**config.mk**
```make
export PLATFORM = ihp-sg13g2
export DESIGN_NAME = pipeline_control
export DESIGN_NICKNAME = d
export VERILOG_FILES = /design/src/rtl/pipeline_control.sv
export SDC_FILE = /design/constraint.sdc
export NUM_CORES = 1
export LEC_CHECK = 0
export CORE_ASPECT_RATIO = 0.6
export CORE_MARGIN = 22
export CORE_UTILIZATION = 30
export DETAILED_ROUTE_END_ITERATION = 10
export DONT_BUFFER_PORTS = 1
export PLACE_DENSITY = 0.4
export SYNTH_ARGS = -nofsm -noshare
export SYNTH_HDL_FRONTEND = slang
export SYNTH_SLANG_ARGS = --single-unit
```
**constraint.sdc**
```tcl
create_clock -name CLK -period 1.3 [get_ports CLK]
set_clock_uncertainty 0.15 [all_clocks]
set_input_delay 0.195 -clock CLK [delete_from_list [all_inputs] [get_ports CLK]]
set_output_delay 0.195 -clock CLK [all_outputs]
set_load 0.02 [all_outputs]
```
**src/rtl/pipeline_control.sv**
```systemverilog
`default_nettype none
// ============================================================================
// Module   : pipeline_control
// Brief    : Stall/flush sequencer for the 5-stage pipeline. Optional
//            performance counters are enabled by defining PIPE_PERF_CNT_EN.
// Revision : 1.0  initial release
// ============================================================================
module pipeline_control #(
    parameter int MEM_TIMEOUT = 64,
    parameter int CNT_W       = 32
) (
    input  logic             CLK,
    input  logic             nRST,
    input  logic             ihit,
    input  logic             dhit,
    input  logic             dmem_req,
    input  logic             ex_memread,
    input  logic [4:0]       ex_wsel,
    input  logic [4:0]       id_rs,
    input  logic [4:0]       id_rt,
    input  logic             id_uses_rt,
    input  logic             branch_taken,
    input  logic             halt_mem,
    output logic             pc_en,
    output logic             ifid_en,
    output logic             idex_en,
    output logic             exmem_en,
    output logic             memwb_en,
    output logic             ifid_flush,
    output logic             idex_flush,
    output logic             exmem_flush,
    output logic             halt_out,
    output logic             mem_timeout,
    output logic [CNT_W-1:0] stall_cycles,
    output logic [CNT_W-1:0] flush_count
);

    typedef enum logic [2:0] {
        S_INIT     = 3'd0,
        S_RUN      = 3'd1,
        S_MEM_WAIT = 3'd2,
        S_HALTING  = 3'd3,
        S_HALTED   = 3'd4
    } state_t;

    localparam logic [15:0] c_timeout = 16'(MEM_TIMEOUT);

    state_t      r_state;
    state_t      w_next_state;
    logic [15:0] r_wait_cnt;
    logic        r_mem_timeout;
    logic        w_load_use;
    logic        w_mem_stall;

    assign w_load_use = ex_memread && (ex_wsel != 5'd0) &&
                        ((ex_wsel == id_rs) || (id_uses_rt && (ex_wsel == id_rt)));

    // Once waiting, only dhit releases the freeze; dmem_req is no longer consulted.
    assign w_mem_stall = (r_state == S_MEM_WAIT) ? !dhit : (dmem_req && !dhit);

    always_ff @(posedge CLK or negedge nRST) begin
        if (!nRST) begin
            r_state <= S_INIT;
        end else begin
            r_state <= w_next_state;
        end
    end

    always_comb begin
        w_next_state = r_state;
        pc_en        = 1'b0;
        ifid_en      = 1'b0;
        idex_en      = 1'b0;
        exmem_en     = 1'b0;
        memwb_en     = 1'b0;
        ifid_flush   = 1'b0;
        idex_flush   = 1'b0;
        exmem_flush  = 1'b0;
        halt_out     = 1'b0;
        case (r_state)
            S_INIT: begin
                w_next_state = S_RUN;
            end
            S_RUN, S_MEM_WAIT: begin
                if (w_mem_stall) begin
                    w_next_state = S_MEM_WAIT;
                end else begin
                    w_next_state = S_RUN;
                    if (halt_mem) begin
                        ifid_en      = 1'b1;
                        idex_en      = 1'b1;
                        exmem_en     = 1'b1;
                        memwb_en     = 1'b1;
                        ifid_flush   = 1'b1;
                        idex_flush   = 1'b1;
                        exmem_flush  = 1'b1;
                        w_next_state = S_HALTING;
                    end else if (branch_taken) begin
                        pc_en       = 1'b1;
                        ifid_en     = 1'b1;
                        idex_en     = 1'b1;
                        exmem_en    = 1'b1;
                        memwb_en    = 1'b1;
                        ifid_flush  = 1'b1;
                        idex_flush  = 1'b1;
                        exmem_flush = 1'b1;
                    end else if (w_load_use) begin
                        // IF/ID is held, so a concurrent fetch miss is simply retried.
                        idex_en    = 1'b1;
                        idex_flush = 1'b1;
                        exmem_en   = 1'b1;
                        memwb_en   = 1'b1;
                    end else if (!ihit) begin
                        ifid_en    = 1'b1;
                        ifid_flush = 1'b1;
                        idex_en    = 1'b1;
                        exmem_en   = 1'b1;
                        memwb_en   = 1'b1;
                    end else begin
                        pc_en    = 1'b1;
                        ifid_en  = 1'b1;
                        idex_en  = 1'b1;
                        exmem_en = 1'b1;
                        memwb_en = 1'b1;
                    end
                end
            end
            S_HALTING: begin
                ifid_en      = 1'b1;
                idex_en      = 1'b1;
                exmem_en     = 1'b1;
                memwb_en     = 1'b1;
                ifid_flush   = 1'b1;
                idex_flush   = 1'b1;
                exmem_flush  = 1'b1;
                w_next_state = S_HALTED;
            end
            S_HALTED: begin
                halt_out = 1'b1;
            end
            default: begin
                w_next_state = S_INIT;
            end
        endcase
    end

    // Counter holds the number of frozen cycles so far, saturating at the limit.
    always_ff @(posedge CLK or negedge nRST) begin
        if (!nRST) begin
            r_wait_cnt    <= 16'd0;
            r_mem_timeout <= 1'b0;
        end else if ((r_state == S_RUN) && w_mem_stall) begin
            r_wait_cnt <= 16'd1;
        end else if ((r_state == S_MEM_WAIT) && w_mem_stall) begin
            if (r_wait_cnt < c_timeout) begin
                r_wait_cnt <= r_wait_cnt + 16'd1;
            end
            if (r_wait_cnt >= (c_timeout - 16'd1)) begin
                r_mem_timeout <= 1'b1;
            end
        end
    end

    assign mem_timeout = r_mem_timeout;

`ifdef PIPE_PERF_CNT_EN
    logic             w_run_like;
    logic             w_branch_sq;
    logic [CNT_W-1:0] r_stall_cycles;
    logic [CNT_W-1:0] r_flush_count;

    assign w_run_like  = (r_state == S_RUN) || (r_state == S_MEM_WAIT);
    assign w_branch_sq = w_run_like && !w_mem_stall && !halt_mem && branch_taken;

    always_ff @(posedge CLK or negedge nRST) begin
        if (!nRST) begin
            r_stall_cycles <= '0;
            r_flush_count  <= '0;
        end else begin
            if (w_run_like && !pc_en) begin
                r_stall_cycles <= r_stall_cycles + 1'b1;
            end
            if (w_branch_sq) begin
                r_flush_count <= r_flush_count + 1'b1;
            end
        end
    end

    assign stall_cycles = r_stall_cycles;
    assign flush_count  = r_flush_count;
`else
    assign stall_cycles = '0;
    assign flush_count  = '0;
`endif

endmodule
`default_nettype wire

```
==> results of run 1 <==
[logic make-up after synthesis]
| group | count (synthesis) | share of synthesized area [%] |
|---|---|---|
| other | 1 | 0.293 |
| DFF | 20 | 39.6 |
| and+or+nand+nor | 53 | 21.3 |
| xor gates and xnor gates | 16 | 9.38 |
| buffers and inverters | 80 | 23.1 |
| AOI/OAI and AO/OA | 15 | 6.38 |
[state kept, by name, indices dropped and copies added, names as in the netlist]
signal,count
mem_timeout,1
r_state,3
r_wait_cnt,16
[repair_timing]
| item | 4_1_cts | 5_1_grt |
|---|---|---|
| hold buffers | 3 | 0 |
| endpoints found under the setup margin | 6 | 13 |
| pin swaps | 3 | 2 |
| gates resized for setup | 7 | 3 |
| setup buffers | 5 | 0 |
| endpoints found under the hold margin | 22 | 0 |
[metrics by stage]
stage	power, W	setup TNS, ns	hold WS [ns]	cells	setup WS, ns
2_1_floorplan	0.00142	0	0.107	248	0.0834
3_3_place_gp	0.00152	0	0.118	191	0.0517
3_5_place_dp	0.00152	0	0.118	191	0.00776
4_1_cts	0.00190	0	0.0400	204	0.00412
5_1_grt	0.00202	-0.196	0.0374	207	-0.0443
6_report	0.00192	0	0.0501	207	0.0165
[power by group through the flow]
stage	registers, W	logic, W	clock network [W]
6_report	0.000994	0.000646	0.000280
5_1_grt	0.00100	0.000702	0.000312
2_1_floorplan	0.000992	0.000431	0
4_1_cts	0.000992	0.000623	0.000288
3_3_place_gp	0.000997	0.000523	0
3_5_place_dp	0.000999	0.000521	0
[final timing paths]
kind                                      from             end  depth (start not counted)
worst max-delay path                r_state[1]      ifid_flush                          6
max in group asynchronous                 nRST   r_wait_cnt[3]                          3
min in group asynchronous                 nRST   r_wait_cnt[5]                          1
worst min register to register  r_wait_cnt[14]  r_wait_cnt[14]                          1
worst max register to register      r_state[0]      r_state[1]                          5
worst min-delay path                      dhit      r_state[0]                          2
[area by class of cell]
cell class | count | share of cell area (%)
clock buffers | 5 | 2.62
multi-input cells | 84 | 33.8
flip-flops and latches | 20 | 35.5
inverters | 11 | 2.16
tie cells | 64 | 16.8
repair buffers | 23 | 9.16
[placed cells by master, fill, tap and decap left out, drive strengths merged]
cell type / Yosys / routed
xor2: 9 / 9
or4: 1 / 1
or2: 1 / 1
and2: 2 / 2
a22oi: 1 / 1
nand4: 1 / 1
inv: 11 / 11
buf: 69 / 25
nand2b: 2 / 2
a221oi: 3 / 3
a21o: 1 / 1
xnor2: 7 / 7
nor2: 11 / 11
tielo: 1 / 64
dfrbpq: 20 / 20
o21ai: 6 / 6
and4: 1 / 1
nor4: 5 / 5
nand2: 4 / 4
or3: 1 / 1
nor3: 8 / 8
nor2b: 11 / 11
a21oi: 4 / 4
dlygate4sd3: 0 / 3
nand3: 5 / 5
[critical path, cell delays in order (launching register included)]
cell      delay (ns)
dfrbpq_2        0.20
buf_8           0.08
a21oi_1         0.03
or3_1           0.16
a21o_1          0.12
a21oi_2         0.06
buf_2           0.11
[per-layer routing]
layer   track usage [%]  part of all wire [%]  vias to the layer above
Metal5                0                     0                        -
Metal3             7.84                    54                        4
Metal1                -                     -                      527
Metal2             7.80                    45                      452
Metal4                0                 0.088                        0
==> run metrics, run 1 <==
Synth Instances=185; Initial Util=roughly 31%; H-tree depth=2; multi-input logic area=~940 um2; DR pass1 iterations=4; Detailed Place HPWL=~4.7 mm; dominant cell type by area after synthesis=dfrbpq_1; Finished Core Util=34.8%; fin crit period=between 1 and 1.5 ns; vias in the first global route=between 1000 and 1500; initial antenna violation count=0; Clock power frac=between 10% and 20%; CTS tree=built; Main synth FF type=dfrbpq_1; CP Data Required Time=about 0.95 ns; P_sw=between 0.0005 and 0.0006 W; worst skew pair latency=about 0.19 ns; diode count=0; Tap Cells=0; IO Count=98; routed wire length on Metal4=~5 um; GRT overflow=0; pwr/cell area=~700 mW/mm2; syn avg cell area=13.4 um2; Hold Fails Final Rpt=0; core area=between 0.007 and 0.008 mm2; sw frac=between 30% and 40%; Routed Antenna Nets=0; final setup violation count=0; max_cap viols=0; Detailed Route Iter0 Violations=35; ranking of synthesized cells by area=dfrbpq_1, buf_1, xor2_1; clk sinks=20; Wirelength per Cell=27.5 um; DRC=0; max-fanout violation count=0; WS Path Type=reg -> out; CP endpoint kind=output pin; standard-cell rows=18; Yosys reg bits=20; RePlAce Congestion=between 0.6 and 0.7; status=finished clean; fraction of post-synthesis cell area in the top cell type by area=between 30% and 40%; FF/Latch Area=around 980 um2; area grow syn2layout=12.0%; top cells by count, synth=buf_1, dfrbpq_1, inv_1, nor2b_1, nor2_1; Unique masters post-synth=28; RSZ-0062 raised after global routing=yes; Comb power frac=around 34%; Max Root-Sink Buffers=2; pin count of the biggest net entering global routing=21; r2r setup slk=around 0.14 ns; Clock Tree Root=buf_4; period utilisation layout=a little over nine tenths; die height=~110 um; Num CTS Buffers=5; maximum clock rate=0.779 GHz; leakage=roughly 330 nW; internal power=roughly 0.0013 W; Max IR drop VDD=between 5 and 6 mV; clk slew on worst S/H paths=0.04 ns; hold crit path type=in -> reg; critical path peak fanout=6; Metal2 WL=2.59 mm; count of nets after finishing=233; first-pass GRT wire length=between 7 and 8 mm; Metal3 WL=~3.1 mm; Die Wd=161 um; FILL cells=about 520; post-placement cell area=around 0.0025 mm2; Global Route Usage Sum=about 4%; DRT Wirelength=~5.7 mm; synthesized area=~0.0025 mm2; WP data arrival=around 0.94 ns; Slew headroom=between 90% and 100%; top-count cell post-synth=buf_1; Ys Warns=1; Tightest Pin Transition=0.221 ns; Worst setup SP type=register; port bufs=0; Via density=approximately 4.7; layout cell share with drive strength beyond 1=roughly 12%; post-synthesis sequential area ratio=between 30% and 40%; die area=~0.018 mm2; Max Slew Vio Count=0; Seq pwr share=between 50% and 60%; final instance area=0.00277 mm2; routed via count=983
Note: power is estimated with default switching activity, not from simulation.
==> inputs of run 2 (changes only) <==
--- a/config.mk
+++ b/config.mk
@@ -5,7 +5,6 @@
 export SDC_FILE = /design/constraint.sdc
 export NUM_CORES = 1
 export LEC_CHECK = 0
-export CORE_ASPECT_RATIO = 0.6
 export CORE_MARGIN = 22
 export CORE_UTILIZATION = 30
 export DETAILED_ROUTE_END_ITERATION = 10
==> run metrics, run 2 (synthesis gave the netlist of run 1 again) <==
DRT Wirelength=5.56 mm; period utilisation layout=a little over nine tenths; Global Route Usage Sum=4.06%; CP cell instances=inv_4, nor3_2, nor3_2, a21o_1, a21oi_2; core area=about 0.0079 mm2; crit path launch=r_state[0]; CP endpoint kind=output pin; pwr/cell area=approximately 690 mW/mm2; max-fanout violation count=0; status=finished clean; Critical Path Slowest Stage Cell=dfrbpq_2; final setup violation count=0; cell family with most CP delay=compound AO/OA/AOI/OAI gates; layout cell share with drive strength beyond 1=12.1%; Hold Fails Final Rpt=0; Max Root-Sink Buffers=2; Wirelength per Cell=27.0 um; Clock Tree Root=buf_4; Tightest Pin Transition=roughly 0.23 ns; pin count of the biggest net entering global routing=21; setup ws final=~0.015 ns; WP data arrival=about 0.94 ns; die area=about 0.018 mm2; CP Data Required Time=~0.95 ns; commonest non-fill, non-tap cell in the layout=tielo; DR pass1 iterations=4; die height=roughly 130 um; critical path peak fanout=6; hold crit path type=in -> reg; routed via count=between 900 and 1000; Metal2 WL=approximately 2.9 mm; clk sinks=20; Max IR drop VDD=3.67 mV; Setup WS pre-CTS=roughly 0.03 ns; Die Wd=roughly 130 um; Crit path largest cell delay=roughly 0.23 ns; Via density=4.56; vias in the first global route=around 1000; Tap Cells=0; most frequent cells in the layout=tielo, dfrbpq_1, buf_1; diode count=0; Worst setup SP type=register; Biggest register=r_wait_cnt; Detailed Place HPWL=4.65 mm; Detailed Route Iter0 Violations=25; maximum clock rate=slightly below 0.8 GHz; standard-cell rows=23; initial antenna violation count=0; number of flip-flops in the largest register=16; GRT overflow=0; R2R Path Start=r_state[1]; IO Count=98; fin crit period=1.28 ns; routed wire length on Metal4=~30 um; number of buffers and inverters on the critical path=1; Max Slew Vio Count=0; area grow syn2layout=11.4%; clk slew on worst S/H paths=roughly 0.04 ns; Metal3 WL=2.64 mm; port bufs=0; WS Path Type=reg -> out; max_cap viols=0; FILL cells=529; CTS tree=built; Hold Startpoint=dhit; RSZ-0062 raised after global routing=yes; DRC=0; H-tree depth=2; crit-path most repeated cell=nor3_2; Routed Antenna Nets=0; final instance area=between 0.002 and 0.003 mm2; post-placement cell area=about 0.0025 mm2; Initial Util=approximately a third; count of nets after finishing=around 230; leakage=326 nW; worst skew pair latency=approximately 0.18 ns; first-pass GRT wire length=between 7 and 8 mm; Num CTS Buffers=5; Slew headroom=just over 90%; RePlAce Congestion=0.584
## run 2: cell types whose count changed in the layout (fill, tap and decap cells not counted), sizes merged
cell / previous run / this run
buf: 25 / 24
## run 2: worst register-to-register path: cells and delay by family, from the launching register on
family | cells | stage delay (ns)
compound gates | 2 | 0.16
buf+inv | 3 | 0.56
flops | 1 | 0.20
## run 2: path summary, 6_finish.rpt
check / slack, ns / endpoint / depth (start not counted)
max: 0.02 / ifid_flush / 5
min: 0.01 / r_state[0] / 2
max reg2reg: 0.13 / r_state[1] / 5
min reg2reg: 0.13 / r_wait_cnt[14] / 1
max in group asynchronous: 0.33 / r_wait_cnt[9] / 2
min in group asynchronous: 0.54 / r_wait_cnt[7] / 2
## run 2: what timing repair did
item,CTS,global route
hold buffers,3,0
endpoints found under the hold margin,22,0
gates resized for setup,7,6
setup buffers,0,5
pin swaps,1,4
endpoints found under the setup margin,5,4
## run 2: area by class of cell
type                       instances  area, um2  area share (%)
multi-input combinational         84        943            34.2
tie                               64        464            16.8
timing repair buffer              22        225            8.16
clock buffer                       5       72.6            2.63
sequential                        20        985            35.7
inverter                          11       67.1            2.43
## run 2: where the power goes
part / total (W) / switching, W / internal, W
registers: 0.00101 / 0.0000617 / 0.000945
logic: 0.000637 / 0.000391 / 0.000246
clock network: 0.000268 / 0.000127 / 0.000141
## run 2: per-stage QoR
| step | setup TNS [ns] | power [W] | hold slack (ns) | utilization (%) | std cells |
|---|---|---|---|---|---|
| 3_3_place_gp | 0 | 0.00151 | 0.117 | 32.0 | 190 |
| 2_1_floorplan | 0 | 0.00142 | 0.107 | - | 248 |
| 3_5_place_dp | 0 | 0.00151 | 0.118 | 32.0 | 190 |
| 6_report | 0 | 0.00191 | 0.0139 | 35.0 | 206 |
| 5_1_grt | -0.154 | 0.00201 | 0.0298 | 35.0 | 206 |
| 4_1_cts | 0 | 0.00184 | 0.0123 | 33.9 | 198 |
## run 2: routing by layer
metal	GRT usage [%]	share of wire (%)
Metal4	0	0.54
Metal3	6.80	48
Metal2	9.82	52
Metal5	0	0
==> inputs of run 3 (changes only) <==
--- a/config.mk
+++ b/config.mk
@@ -9,7 +9,7 @@
 export CORE_UTILIZATION = 30
 export DETAILED_ROUTE_END_ITERATION = 10
 export DONT_BUFFER_PORTS = 1
-export PLACE_DENSITY = 0.4
+export SLEW_MARGIN = 20
 export SYNTH_ARGS = -nofsm -noshare
 export SYNTH_HDL_FRONTEND = slang
 export SYNTH_SLANG_ARGS = --single-unit
==> run metrics, run 3 (synthesis gave the netlist of run 1 again) <==
Via density=roughly 4.6; status=complete, but fails checks; period utilisation layout=101%; Max Slew Vio Count=0; pin count of the biggest net entering global routing=21; layout cell share with drive strength beyond 1=around 12%; number of buffers and inverters on the critical path=2; count of nets after finishing=~240; DRC=0; CP cell instances=inv_2, nor3_2, nor3_2, a21o_1, a21oi_2, buf_8; die area=around 0.018 mm2; hold crit path type=in -> reg; failing checks=setup timing; Wirelength per Cell=around 26 um; pwr/cell area=701 mW/mm2; vias in the first global route=around 1100; Hold Slack=0.0154 ns; initial antenna violation count=0; Hold Fails Final Rpt=0; Max IR drop VDD=approximately 4.4 mV; critical path peak fanout=4; H-tree depth=2; area grow syn2layout=14.1%; WP data arrival=between 0.9 and 1 ns; maximum clock rate=0.759 GHz; clk slew on worst S/H paths=roughly 0.040 ns; Global Route Usage Sum=under 10%; r2r setup slk=about 0.040 ns; CP endpoint kind=output pin; Crit path largest cell delay=around 0.21 ns; WS Path Type=reg -> out; final instance area=approximately 0.0028 mm2; Initial Util=31.4%; IO Count=98; most frequent cells in the layout=tielo, buf_1, dfrbpq_1; commonest non-fill, non-tap cell in the layout=tielo; RePlAce Congestion=0.582; Tap Cells=0; Slew headroom=between 90 and 100%; leakage=326 nW; max-fanout violation count=0; Detailed Place HPWL=~4.5 mm; cell family with most CP delay=compound AO/OA/AOI/OAI gates; worst skew pair latency=approximately 0.18 ns; post-placement cell area=0.00254 mm2; standard-cell rows=23; Worst setup SP type=register; RSZ-0062 raised after global routing=yes; Critical Path Slowest Stage Cell=dfrbpq_2; crit-path most repeated cell=nor3_2; port bufs=0; Num CTS Buffers=5; Max Root-Sink Buffers=2; Detailed Route Iter0 Violations=70; DRT Wirelength=about 5.5 mm; setup ws final=-0.0172 ns; CTS tree=built; Finished Core Util=a little over a third; Die Wd=135 um; clk sinks=20; CP Data Required Time=approximately 0.95 ns; DR pass1 iterations=4; first-pass GRT wire length=roughly 7.6 mm; max_cap viols=0; Routed Antenna Nets=0; routed via count=roughly 1000; fin crit period=1.32 ns; die height=roughly 130 um; Biggest register=r_wait_cnt; number of flip-flops in the largest register=16; GRT overflow=0; core area=roughly 0.0079 mm2; final setup violation count=1; diode count=0; Clock Tree Root=buf_4; Tightest Pin Transition=~0.24 ns
-- run 3: final timing paths --
| check | cells past startpoint | start | endpoint |
|---|---|---|---|
| max in group asynchronous | 3 | nRST | r_wait_cnt[4] |
| worst max-delay path | 6 | r_state[1] | ifid_flush |
| min in group asynchronous | 2 | nRST | r_wait_cnt[3] |
| worst max register to register | 5 | r_state[0] | r_state[1] |
| worst min register to register | 1 | r_wait_cnt[15] | r_wait_cnt[15] |
| worst min-delay path | 2 | dhit | r_state[0] |
-- run 3: stage by stage --
| step | TNS (ns) | total power [W] | instances | setup slack [ns] |
|---|---|---|---|---|
| after floorplan | 0 | 0.00142 | 248 | 0.0834 |
| after global placement | 0 | 0.00151 | 193 | 0.0657 |
| after detailed placement | 0 | 0.00152 | 193 | 0.0474 |
| after CTS | 0 | 0.00184 | 202 | 0.000959 |
| after global routing | -0.229 | 0.00208 | 213 | -0.0561 |
| final | -0.0172 | 0.00198 | 213 | -0.0172 |
-- run 3: area by class of cell --
class | instances | area (um2)
Sequential cell | 20 | 983
Inverter | 11 | 63.5
Tie cell | 64 | 464
Clock buffer | 5 | 72.6
Timing Repair Buffer | 29 | 292
Fill cell | 509 | 5060
Multi-Input combinational cell | 84 | 947
-- run 3: repair_timing --
action | in CTS | in global routing
setup buffers | 1 | 8
gates resized for setup | 6 | 10
hold buffers | 3 | 0
setup endpoints to repair | 5 | 5
pin swaps | 2 | 5
hold endpoints to repair | 22 | 0
-- run 3: power by group --
group / internal [W] / switching, W
registers: 0.000943 / 0.0000527
clock network: 0.000141 / 0.000129
logic: 0.000295 / 0.000417
-- run 3: layer usage --
metal | vias to the layer above | routed length (um) | track usage, %
Metal1 | 541 | - | -
Metal2 | 422 | 2900 | 10.1
Metal3 | 25 | 2410 | 6.58
Metal4 | 0 | 181 | 0
Metal5 | - | 0 | 0
